$ cat config.mk
export PLATFORM = ihp-sg13g2
export DESIGN_NAME = barrel_shift_issue_queue
export DESIGN_NICKNAME = d
export VERILOG_FILES = /design/src/rtl/barrel_shift_issue_queue_pkg.sv /design/src/rtl/barrel_shift_issue_queue_sync_fifo.sv /design/src/rtl/barrel_shift_issue_queue.sv
export SDC_FILE = /design/constraint.sdc
export NUM_CORES = 1
export LEC_CHECK = 0
export BUFFER_PORTS_ARGS = -buffer_cell sg13g2_buf_4
export CAP_MARGIN = 15
export CORE_MARGIN = 25
export CORE_UTILIZATION = 54
export DETAILED_ROUTE_END_ITERATION = 12
export MAX_ROUTING_LAYER = Metal4
export PLACE_DENSITY = 0.77
export SLEW_MARGIN = 20
export SYNTH_ARGS = -nofsm -noshare
export SYNTH_HDL_FRONTEND = slang
export SYNTH_SLANG_ARGS = --single-unit
$ cat constraint.sdc
create_clock -name clk -period 1.3 [get_ports clk]
set_input_delay 0.13 -clock clk [delete_from_list [all_inputs] [get_ports clk]]
set_output_delay 0.13 -clock clk [all_outputs]
set_load 0.01 [all_outputs]
$ cat src/rtl/barrel_shift_issue_queue_pkg.sv
// Shared definitions for the barrel-shifter issue queue.
//   DW    : operand width (fixed at 8 to match the shifter)
//   AW    : rotate-amount width, log2(DW)
//   DEPTH : default request FIFO depth
//   req_t : one rotate request {data, amt}
//   rotr  : rotate-right reference, out[i] = d[(i+a) mod DW]
package barrel_shift_issue_queue_pkg;

  localparam int unsigned DW    = 8;
  localparam int unsigned AW    = 3;
  localparam int unsigned DEPTH = 4;

  typedef struct packed {
    logic [DW-1:0] data;
    logic [AW-1:0] amt;
  } req_t;

  function automatic logic [DW-1:0] rotr(input logic [DW-1:0] d, input logic [AW-1:0] a);
    logic [2*DW-1:0] dd;
    dd = {d, d};
    return dd[a +: DW];
  endfunction

endpackage

$ cat src/rtl/barrel_shift_issue_queue_sync_fifo.sv
// Synchronous FIFO with synchronous active-low reset.
//   clk, rst_n        : clock / reset (pointers and count cleared)
//   wr_en, wr_data    : write request (ignored when full)
//   rd_en, rd_data    : read request (ignored when empty); rd_data shows head
//   full, empty, count: status, count ranges 0..DEPTH
module sync_fifo #(
  parameter int unsigned WIDTH = 8,
  parameter int unsigned DEPTH = 4
) (
  input  logic                       clk,
  input  logic                       rst_n,
  input  logic                       wr_en,
  input  logic [WIDTH-1:0]           wr_data,
  input  logic                       rd_en,
  output logic [WIDTH-1:0]           rd_data,
  output logic                       full,
  output logic                       empty,
  output logic [$clog2(DEPTH):0]     count
);

  localparam int unsigned PW = $clog2(DEPTH);
  localparam int unsigned CW = PW + 1;
  localparam logic [CW-1:0] FULL_CNT = CW'(DEPTH);

  logic [WIDTH-1:0] mem_q [DEPTH];
  logic [PW-1:0]    wr_ptr_q, wr_ptr_d;
  logic [PW-1:0]    rd_ptr_q, rd_ptr_d;
  logic [CW-1:0]    count_q, count_d;
  logic             do_wr, do_rd;

  assign full    = (count_q == FULL_CNT);
  assign empty   = (count_q == '0);
  assign count   = count_q;
  assign rd_data = mem_q[rd_ptr_q];
  assign do_wr   = wr_en && !full;
  assign do_rd   = rd_en && !empty;

  always_comb begin
    wr_ptr_d = wr_ptr_q;
    rd_ptr_d = rd_ptr_q;
    count_d  = count_q;
    // power-of-two depth: pointers wrap by natural overflow
    if (do_wr) wr_ptr_d = wr_ptr_q + 1'b1;
    if (do_rd) rd_ptr_d = rd_ptr_q + 1'b1;
    case ({do_wr, do_rd})
      2'b10:   count_d = count_q + 1'b1;
      2'b01:   count_d = count_q - 1'b1;
      default: count_d = count_q;
    endcase
  end

  always_ff @(posedge clk) begin
    if (!rst_n) begin
      wr_ptr_q <= '0;
      rd_ptr_q <= '0;
      count_q  <= '0;
    end else begin
      wr_ptr_q <= wr_ptr_d;
      rd_ptr_q <= rd_ptr_d;
      count_q  <= count_d;
    end
  end

  // storage is not reset; only valid entries are ever read
  always_ff @(posedge clk) begin
    if (do_wr) mem_q[wr_ptr_q] <= wr_data;
  end

endmodule

$ cat src/rtl/barrel_shift_issue_queue.sv
// Registered front-end for the combinational 8-bit barrel shifter.
//   in_valid/in_ready/in_data/in_amt : request handshake into the FIFO
//   sh_d/sh_c                        : registered operand/amount to shifter
//   sh_q                             : shifter result (combinational)
//   out_valid/out_ready/out_data/out_amt : captured result handshake
//   count                            : FIFO occupancy
module barrel_shift_issue_queue
  import barrel_shift_issue_queue_pkg::*;
#(
  parameter int unsigned DEPTH = barrel_shift_issue_queue_pkg::DEPTH,
  parameter int unsigned DW    = barrel_shift_issue_queue_pkg::DW,
  parameter int unsigned AW    = barrel_shift_issue_queue_pkg::AW
) (
  input  logic                   clk,
  input  logic                   rst_n,
  input  logic                   in_valid,
  output logic                   in_ready,
  input  logic [DW-1:0]          in_data,
  input  logic [AW-1:0]          in_amt,
  output logic [DW-1:0]          sh_d,
  output logic [AW-1:0]          sh_c,
  input  logic [DW-1:0]          sh_q,
  output logic                   out_valid,
  input  logic                   out_ready,
  output logic [DW-1:0]          out_data,
  output logic [AW-1:0]          out_amt,
  output logic [$clog2(DEPTH):0] count
);

  logic [DW+AW-1:0] head;
  logic             fifo_full, fifo_empty;
  logic             push, advance, capture;

  logic [DW-1:0] sh_d_q, sh_d_d;
  logic [AW-1:0] sh_c_q, sh_c_d;
  logic          iss_v_q, iss_v_d;
  logic [DW-1:0] out_data_q, out_data_d;
  logic [AW-1:0] out_amt_q, out_amt_d;
  logic          out_valid_q, out_valid_d;

  // in_ready looks only at occupancy, so a full FIFO stalls input
  // even on a cycle where it is also being popped
  assign in_ready = !fifo_full;
  assign push     = in_valid && in_ready;
  assign capture  = iss_v_q && (!out_valid_q || out_ready);
  assign advance  = !fifo_empty && (!iss_v_q || capture);

  sync_fifo #(
    .WIDTH(DW + AW),
    .DEPTH(DEPTH)
  ) u_fifo (
    .clk    (clk),
    .rst_n  (rst_n),
    .wr_en  (push),
    .wr_data({in_data, in_amt}),
    .rd_en  (advance),
    .rd_data(head),
    .full   (fifo_full),
    .empty  (fifo_empty),
    .count  (count)
  );

  always_comb begin
    sh_d_d      = sh_d_q;
    sh_c_d      = sh_c_q;
    iss_v_d     = iss_v_q;
    out_data_d  = out_data_q;
    out_amt_d   = out_amt_q;
    out_valid_d = out_valid_q;

    if (advance) begin
      sh_d_d  = head[DW+AW-1:AW];
      sh_c_d  = head[AW-1:0];
      iss_v_d = 1'b1;
    end else if (capture) begin
      // drained with nothing behind it: operand registers keep last value
      iss_v_d = 1'b0;
    end

    if (capture) begin
      out_data_d  = sh_q;
      out_amt_d   = sh_c_q;
      out_valid_d = 1'b1;
    end else if (out_valid_q && out_ready) begin
      out_valid_d = 1'b0;
    end
  end

  always_ff @(posedge clk) begin
    if (!rst_n) begin
      sh_d_q      <= '0;
      sh_c_q      <= '0;
      iss_v_q     <= 1'b0;
      out_data_q  <= '0;
      out_amt_q   <= '0;
      out_valid_q <= 1'b0;
    end else begin
      sh_d_q      <= sh_d_d;
      sh_c_q      <= sh_c_d;
      iss_v_q     <= iss_v_d;
      out_data_q  <= out_data_d;
      out_amt_q   <= out_amt_d;
      out_valid_q <= out_valid_d;
    end
  end

  assign sh_d      = sh_d_q;
  assign sh_c      = sh_c_q;
  assign out_data  = out_data_q;
  assign out_amt   = out_amt_q;
  assign out_valid = out_valid_q;

endmodule

# Word level (Yosys, flattened, before mapping)
# Memories as Yosys holds them, arrays and structs flattened. A register that Yosys moved wholly into a read port is not among the register bits.
# Cells that the tools add are included.
# word_totals
memories,1
word_cells,39
mem_bits_rw,44
input_bits,23
regBits,20
# mem_list
name,depth,word_bits,rd,rd_clocked_by_memory_dff,write_ports,line_no,rtl
u_fifo.mem_q,4,11,1,1,1,barrel_shift_issue_queue_sync_fifo.sv:25,logic [WIDTH-1:0] mem_q [DEPTH];
# classes
eq_ne,3
n_reduce_logical,17
n_addsub,4
mux,7
# ops
cell,count
1-bit logical AND,6
1-bit 2-to-1 mux,6
3-bit case mux with 2 select lines,1
2-bit nonzero test,3
1-bit logical NOT,5
2-bit by 1-bit adder with 2-bit output (second input constant),2
3-bit by 1-bit adder with 3-bit output (second input constant),1
3-bit equality test (second input constant),1
3-bit logical NOT,1
3-bit by 1-bit subtractor with 3-bit output (second input constant),1
2-bit by 1-bit equality test with 1-bit output (second input constant),1
2-bit equality test (second input constant),1
1-bit logical OR,2

# Logic depth before layout (Yosys ltp)
# Gate-level depths: netlist of run 1.
# logic_depth
word_depth,8
mapped_depth,5
depth_no_buf,4

# By module
# From an unflattened synthesis of run 1, not the netlist that was laid out.
# hier_totals
cells_unflattened,276
area_unflattened_um2,6501.0
# by_module_without_submodules
mod,seq_area_each_um2,area_per_inst_um2,instances,cells_per_inst
sync_fifo,2596.4,4459.8,1,166
barrel_shift_issue_queue,1175.7,2041.2,1,110

# Least setup slack after synthesis of run 1
# No wires, ideal clock.
# synth_path
path_type,register to register
startpoint,reg u_fifo.count_q[0] (netlist: u_fifo.count[0])
endpoint,mem u_fifo.mem_q[3][0] in the netlist's numbering
setup_time_ns,0.122
required_time_ns,1.178
path_slack_ns,0.292
stages_incl_launch_ff,6
arrival_time_ns,0.886
cell_sequence,dfrbpq_1 > nor2_2 > a21oi_2 > and3_1 > buf_4 > mux2_1
# synth_via
elab_chain_len,6
# synth_rtl
item,line_no,rtl
from (decl),barrel_shift_issue_queue_sync_fifo.sv:28,"logic [CW-1:0] count_q, count_d;"
from (signal assigned),barrel_shift_issue_queue_sync_fifo.sv:60,count_q <= count_d;
3-bit equality test (*),barrel_shift_issue_queue_sync_fifo.sv:31,assign full = (count_q == FULL_CNT);
1-bit logical NOT (*),"barrel_shift_issue_queue_sync_fifo.sv:35, barrel_shift_issue_queue.sv:43",
1-bit logical AND,barrel_shift_issue_queue.sv:44,assign push = in_valid && in_ready;
1-bit logical AND (*),barrel_shift_issue_queue_sync_fifo.sv:35,assign do_wr = wr_en && !full;
1-bit 2-to-1 mux (*),barrel_shift_issue_queue_sync_fifo.sv:66,if (do_wr) mem_q[wr_ptr_q] <= wr_data;
1-bit 2-to-1 mux (not written as such) (*),barrel_shift_issue_queue_sync_fifo.sv:66,
to (decl),barrel_shift_issue_queue_sync_fifo.sv:25,
# Every way passes the cells marked *; elsewhere a longest branch is shown, timed or not.

# Worst setup path after layout of run 1
# layout_path
startpoint,reg u_fifo.count_q[0] (netlist: u_fifo.count[0])
endpoint,mem u_fifo.mem_q[3][6] in the netlist's numbering
# The elaborated chain is that of the path after synthesis.

==> summary.txt, run 1 <==
Status
  • Status: finished with violations
  • Failing checks: max-fanout violations

Clocking
  • Worst-path clk slew: ~0.030 ns
  • Max H-tree Level: 4
  • Num CTS Buffers: 17
  • Clock Latency Late Sink: approximately 0.34 ns
  • Clock sink count: 75
  • CTS tree: built
  • CTS resizes: 0
  • Root Buffer: buf_4
  • Clk buf depth: 2

Critical path
  • Crit path largest cell delay: 0.27 ns
  • CP Cell Sequence: nor2_2 -> a21oi_2 -> and3_1 -> buf_1 -> mux2_1
  • Critical Path Fanout Max: 8
  • Buf+Inv Stages, Crit Path: 1
  • Worst EP arrival: 1.39 ns
  • Critical path type: flip-flop to flip-flop
  • CP delay by family, top: flip-flops
  • Worst setup EP type: flip-flop
  • Startpoint types: flip-flop
  • Crit-path slowest cell: dfrbpq_1
  • Req. time, crit path: between 1.5 and 2 ns

STA
  • Final hold viol count: 0
  • Max_slew headroom: 0.8875
  • TNS Setup: 0 ns
  • Peak Freq: approximately 850 MHz
  • Setup-failing EPs final: 0
  • Final Max Tran Viols: 0
  • Worst Max-Slew Pin Slew: approximately 0.28 ns
  • Max-fanout violation count: 1
  • Setup Skew: just under 0.006 ns
  • Period utilisation layout: 0.9020
  • Unrepaired setup endpoints after global routing: false
  • Final min period: around 1.2 ns

Drt
  • Post-Route WL: slightly above 10000 um
  • Top routing layer used: Metal4
  • Metal2 Routed Length: approximately 5600 um
  • Drt pass-1 iters: 4
  • Drt via density: ~5.3
  • Vias: about 2200
  • Initial DRC count: ~120
  • # DRC: 0
  • Antenna-violating nets left: 0
  • DR WL Metal3: around 4600 um
  • Post-DR wirelength/cell: ~25 um
  • Routed wl Metal4: roughly 130 um

Power
  • Net switching power: between 0.001 and 0.0015 W
  • Cell-internal power: roughly 0.0051 W
  • Clock power share: 0.253
  • Sequential share of power: 0.634
  • Pwr Total: roughly 0.0061 W
  • Logic pwr share: 0.113
  • Net Sw Frac: 0.1646
  • Power per Cell Area: around 770 nW/um^2
  • Leakage: ~240 nW
  • Max VDD drop: roughly 19000 uV

Cells and area
  • Design area: 7983 um^2
  • Synth-to-layout area growth: 30.76%
  • # diodes: 0
  • Commonest non-fill, non-tap cells in the layout: dfrbpq_1 (75), tiehi (75), mux2_1 (56)
  • Nets: ~440
  • Proportion of layout cells with a drive suffix above 1: 0.1735

Logic synthesis
  • Yosys warns: 1
  • Netlist cell types: 27
  • Mean Syn Cell Area: around 24 um^2
  • Cell area after synthesis: roughly 6000 um^2
  • Synthesized flop and latch total: 75
  • Mapped Cells: 251
  • Sequential cell area fraction in the yosys report: 0.6018

Die
  • Placeable Area: 10780 um^2
  • Starting density of the core: 0.5665
  • Num ports: 50
  • Die W: between 150 and 200 um
  • Tap Count: 0
  • Floorplan die height: about 160 um
  • DIE AREA: between 20000 and 25000 um^2
  • Placement row count: 27

Place
  • Post-place instance area: about 7400 um^2
  • Final GP Congestion: between 0.6 and 0.7
  • IO buf count: 49
  • Hpwl dp: ~7800 um

GRT
  • Global-route wire length before repair: about 17000 um
  • Gr ovfl total: 0
  • Initial antenna violation count: 0
  • Vias in the first global route: between 2000 and 2500
  • GRT Resource Usage Total: 0.08736
  • Largest net degree at the start of global routing: 17

Worst hold path
  • Hold WC Path Type: primary input to flip-flop

Run
  • Maxcap violations: 0
==> metrics by stage <==
stage | hold WS [ns] | worst slack (ns) | util | cells
final | 0.05861 | 0.1273 | 0.7407 | 415
after CTS | 0.04735 | 0.1077 | 0.7407 | 415
after global placement | 0.2815 | 0.1955 | 0.6852 | 382
after global routing | 0.03293 | 0.006237 | 0.7407 | 415
after floorplan | 0.2591 | 0.2920 | - | 325
after detailed placement | 0.2846 | 0.1262 | 0.6852 | 382
==> metal layers <==
layer | GRT usage | vias up
Metal1 | - | 1205
Metal2 | 0.1633 | 970
Metal3 | 0.09619 | 20
Metal4 | 0 | 0
Metal5 | - | -
==> timing repair <==
action,in CTS,in global routing
endpoints found under the setup margin,0,0
setup buffers,0,0
hold buffers,11,0
hold endpoints to repair,42,0
==> flip-flops by register name (all words and copies together), names as in the netlist <==
name and flops:
sh_d 8, u_fifo.mem_q 44, u_fifo.rd_ptr_q 2, sh_c 3, out_amt 3, iss_v_q 1, out_data 8, u_fifo.wr_ptr_q 2
out_valid 1, u_fifo.count 3
==> cell type report <==
| cell class | count | area [um^2] |
|---|---|---|
| Sequential cell | 75 | 3674 |
| Fill cell | 439 | 2794 |
| Multi-Input combinational cell | 144 | 2179 |
| Timing Repair Buffer | 82 | 1074 |
| Tie cell | 75 | 544.3 |
| Clock buffer | 17 | 391.9 |
| Inverter | 17 | 92.53 |
| Clock inverter | 5 | 27.22 |
==> synth_stat cells (all sizes together) <==
| master | count | area, um^2 |
|---|---|---|
| nand3 | 18 | 163.3 |
| inv | 17 | 92.53 |
| mux4 | 11 | 419.1 |
| nor2 | 7 | 54.43 |
| nor4 | 1 | 10.89 |
| buf | 14 | 152.4 |
| a21o | 3 | 38.10 |
| and3 | 2 | 25.40 |
| nand4 | 2 | 21.77 |
| dfrbpq | 75 | 3674 |
| or2 | 1 | 9.072 |
| o21ai | 13 | 117.9 |
| and2 | 11 | 99.79 |
| mux2 | 56 | 1016 |
| tiehi | 1 | 7.258 |
| nor2b | 1 | 9.072 |
| nor3 | 1 | 9.072 |
| a21oi | 5 | 50.80 |
| xor2 | 2 | 29.03 |
| xnor2 | 2 | 29.03 |
| nand3b | 2 | 25.40 |
| nand2b | 4 | 36.29 |
| nand2 | 2 | 14.52 |
==> worst register-to-register path, stage by stage (launching register included) <==
cell and delay, ns:
dfrbpq_1 0.27, nor2_2 0.08, a21oi_2 0.14, and3_1 0.17, buf_1 0.19, mux2_1 0.21
==> power by group through the flow <==
stage / combinational (W) / sequential, W / clock, W
4_1_cts: 0.000700 / 0.00388 / 0.00158
3_3_place_gp: 0.000657 / 0.00390 / 0
3_5_place_dp: 0.000672 / 0.00391 / 0
5_1_grt: 0.000766 / 0.00391 / 0.00169
6_report: 0.000691 / 0.00388 / 0.00155
2_1_floorplan: 0.000491 / 0.00386 / 0
==> worst paths after layout <==
| check | from | to | slack (ns) | cells past startpoint |
|---|---|---|---|---|
| worst max-delay path | u_fifo.count[0]$_SDFFE_PN0P_ | u_fifo.mem_q[3][6]$_DFFE_PP_ | 0.13 | 5 |
| worst min-delay path | sh_q[3] | out_data[3]$_SDFFE_PN0P_ | 0.06 | 3 |
| worst max register to register | u_fifo.count[0]$_SDFFE_PN0P_ | u_fifo.mem_q[3][6]$_DFFE_PP_ | 0.13 | 5 |
| worst min register to register | sh_d[7]$_SDFFE_PN0P_ | sh_d[7]$_SDFFE_PN0P_ | 0.29 | 2 |
==> logic make-up after synthesis <==
family	after synthesis	synth area share
flip-flops	75	0.6018
multiplexers	67	0.2351
AND/OR/NAND/NOR	52	0.07845
buffers and inverters	31	0.04012
AO/OA/AOI/OAI	21	0.03388
XOR/XNOR	4	0.009510
other	1	0.001189
Note: power is estimated with default switching activity, not from simulation.
==> inputs of run 2 (changes only) <==
Settings changed: ABC_AREA set to 1.
==> summary.txt, run 2 <==
Logic synthesis
  • Mean Syn Cell Area: between 15 and 20 um^2
  • Top post-synthesis cells by area: dfrbpq_1 (59%), o21ai_1 (9.9%), nand2_1 (6.4%), a21oi_1 (5.4%), inv_1 (3.8%)
  • Synthesized flop and latch total: 75
  • Netlist cell types: 21
  • Synth top area share: 0.5897
  • Cell area after synthesis: approximately 6200 um^2
  • Most common cell in the netlist: dfrbpq_1
  • Yosys warns: 1
  • Synth cell count leaders: dfrbpq_1 (75), o21ai_1 (68), nand2_1 (55)
  • Mapped Cells: ~370
  • Yosys top cell by area: dfrbpq_1
  • Sequential cell area fraction in the yosys report: 0.5897
  • Primary FF master, synth: dfrbpq_1

Drt
  • Antenna-violating nets left: 0
  • Post-DR wirelength/cell: 20.50 um
  • Vias: about 2700
  • Initial DRC count: roughly 140
  • Post-Route WL: about 11000 um
  • Drt pass-1 iters: 4
  • # DRC: 0
  • Drt via density: 5.213

GRT
  • Gr ovfl total: 0
  • Initial antenna violation count: 0
  • Vias in the first global route: ~2800
  • GRT Resource Usage Total: 0.08721
  • Global-route wire length before repair: 17370 um
  • Largest net degree at the start of global routing: 17

Die
  • Floorplan die height: 157.4 um
  • Tap Count: 0
  • Placement row count: 28
  • Placeable Area: about 11000 um^2
  • Die W: ~160 um
  • DIE AREA: 24780 um^2
  • Num ports: 50
  • Starting density of the core: 0.5524

Critical path
  • Worst setup EP type: flip-flop
  • Levels on crit path: 5
  • Crit-path slowest cell: nand3_1
  • Startpoint types: flip-flop
  • Buf+Inv Stages, Crit Path: 1
  • Crit path largest cell delay: just over 0.3 ns
  • Critical path type: flip-flop to flip-flop
  • Worst Reg-to-Reg Cells: 5
  • Critical Path Fanout Max: 7
  • Worst EP arrival: roughly 1.4 ns
  • CP Cell Sequence: nor2_2 -> a21oi_2 -> nand3_1 -> buf_1 -> o21ai_1
  • CP delay by family, top: simple AND/OR/NAND/NOR gates
  • Req. time, crit path: roughly 1.5 ns

Run
  • Maxcap violations: 0

STA
  • Max-fanout violation count: 1
  • Final Max Tran Viols: 0
  • Final hold viol count: 0
  • TNS Setup: 0 ns
  • Period utilisation layout: 0.9290
  • Setup Skew: about 0.0039 ns
  • Max_slew headroom: 0.8759
  • Final min period: approximately 1.2 ns
  • Hold_ws: approximately 0.018 ns
  • Setup-failing EPs final: 0
  • Worst Max-Slew Pin Slew: about 0.31 ns
  • Peak Freq: a little over 800 MHz

Power
  • Power per Cell Area: 957.1 nW/um^2
  • Max VDD drop: about 18000 uV
  • Leakage: between 200 and 300 nW

Clocking
  • Clk buf depth: 2
  • CTS resizes: 0
  • Clock sink count: 75
  • Max H-tree Level: 4
  • CTS tree: built
  • Root Buffer: buf_4
  • Worst-path clk slew: ~0.03 ns
  • Num CTS Buffers: 17
  • Clock Latency Late Sink: 0.33 ns

Cells and area
  • Filler Cell Count: 530
  • Nets: roughly 550
  • Proportion of layout cells with a drive suffix above 1: 0.1480
  • Synth-to-layout area growth: 28.39%
  • # diodes: 0
  • Commonest non-fill, non-tap cells in the layout: dfrbpq_1 (75), tiehi (75), o21ai_1 (68)
  • Max reg flops: 44
  • Largest Register: u_fifo.mem_q

Place
  • Final GP Congestion: between 0.6 and 0.7
  • Hpwl dp: around 8400 um
  • IO buf count: 49

Worst hold path
  • Hold WC Path Type: primary input to flip-flop
  • Hold path depth: 3

Status
  • Failing checks: max-fanout violations
  • Status: finished with violations
==> run 2: path summary, 6_finish.rpt <==
check / start / endpoint / slack [ns]
worst min-delay path: sh_q[1] / out_data[1]$_SDFFE_PN0P_ / 0.02
worst max-delay path: u_fifo.count[0]$_SDFFE_PN0P_ / u_fifo.mem_q[0][10]$_DFFE_PP_ / 0.09
worst min register to register: u_fifo.mem_q[3][6]$_DFFE_PP_ / u_fifo.mem_q[3][6]$_DFFE_PP_ / 0.29
worst max register to register: u_fifo.count[0]$_SDFFE_PN0P_ / u_fifo.mem_q[0][10]$_DFFE_PP_ / 0.09
==> run 2: where the power goes <==
| part | switching (W) | internal, W |
|---|---|---|
| clock | 0.000587 | 0.000937 |
| sequential | 0.000266 | 0.00406 |
| combinational | 0.000954 | 0.000850 |
==> run 2: kinds of logic after synthesis <==
group,count (synthesis),synth area share
and+or+nand+nor,96,0.1244
other,1,0.001165
muxes,11,0.03203
AOI/OAI and AO/OA,117,0.1744
DFF,75,0.5897
buffers and inverters,66,0.07834
==> run 2: timing repair <==
action | CTS | global route
setup buffers | 0 | 2
hold buffers | 2 | 4
endpoints found under the hold margin | 4 | 4
setup endpoints to repair | 0 | 9
==> run 2: final cells by class <==
class / instances / area (um^2) / area share
clock buffer: 17 / 391.9 / 0.04899
multi-input combinational: 224 / 2061 / 0.2577
sequential: 75 / 3674 / 0.4593
tie: 75 / 544.3 / 0.06804
timing repair buffer: 88 / 1067 / 0.1334
inverter: 43 / 234.1 / 0.02926
clock inverter: 5 / 27.22 / 0.003402
==> run 2: worst register-to-register path: cells and delay by family, from the launching register on <==
family	cells	stage delay, ns
compound gates	2	0.23
flops	1	0.24
buf+inv	1	0.19
simple gates	2	0.41
==> run 2: metal layers <==
layer / track usage / wire (um) / vias up
Metal1: - / - / 1511
Metal2: 0.1564 / 5582 / 1199
Metal3: 0.1010 / 5060 / 37
Metal4: 0 / 160 / 0
Metal5: - / 0 / -
==> run 2: stage by stage <==
step | instance area [um^2] | setup slack, ns | power [W] | instances | util
2_1_floorplan | 6768 | 0.3754 | 0.005423 | 440 | -
3_3_place_gp | 7461 | 0.2149 | 0.006083 | 497 | 0.6615
3_5_place_dp | 7461 | 0.1056 | 0.006154 | 497 | 0.6615
4_1_cts | 7913 | 0.08707 | 0.007701 | 521 | 0.7016
5_1_grt | 8000 | -0.008919 | 0.008098 | 527 | 0.7093
6_report | 8000 | 0.09230 | 0.007656 | 527 | 0.7093
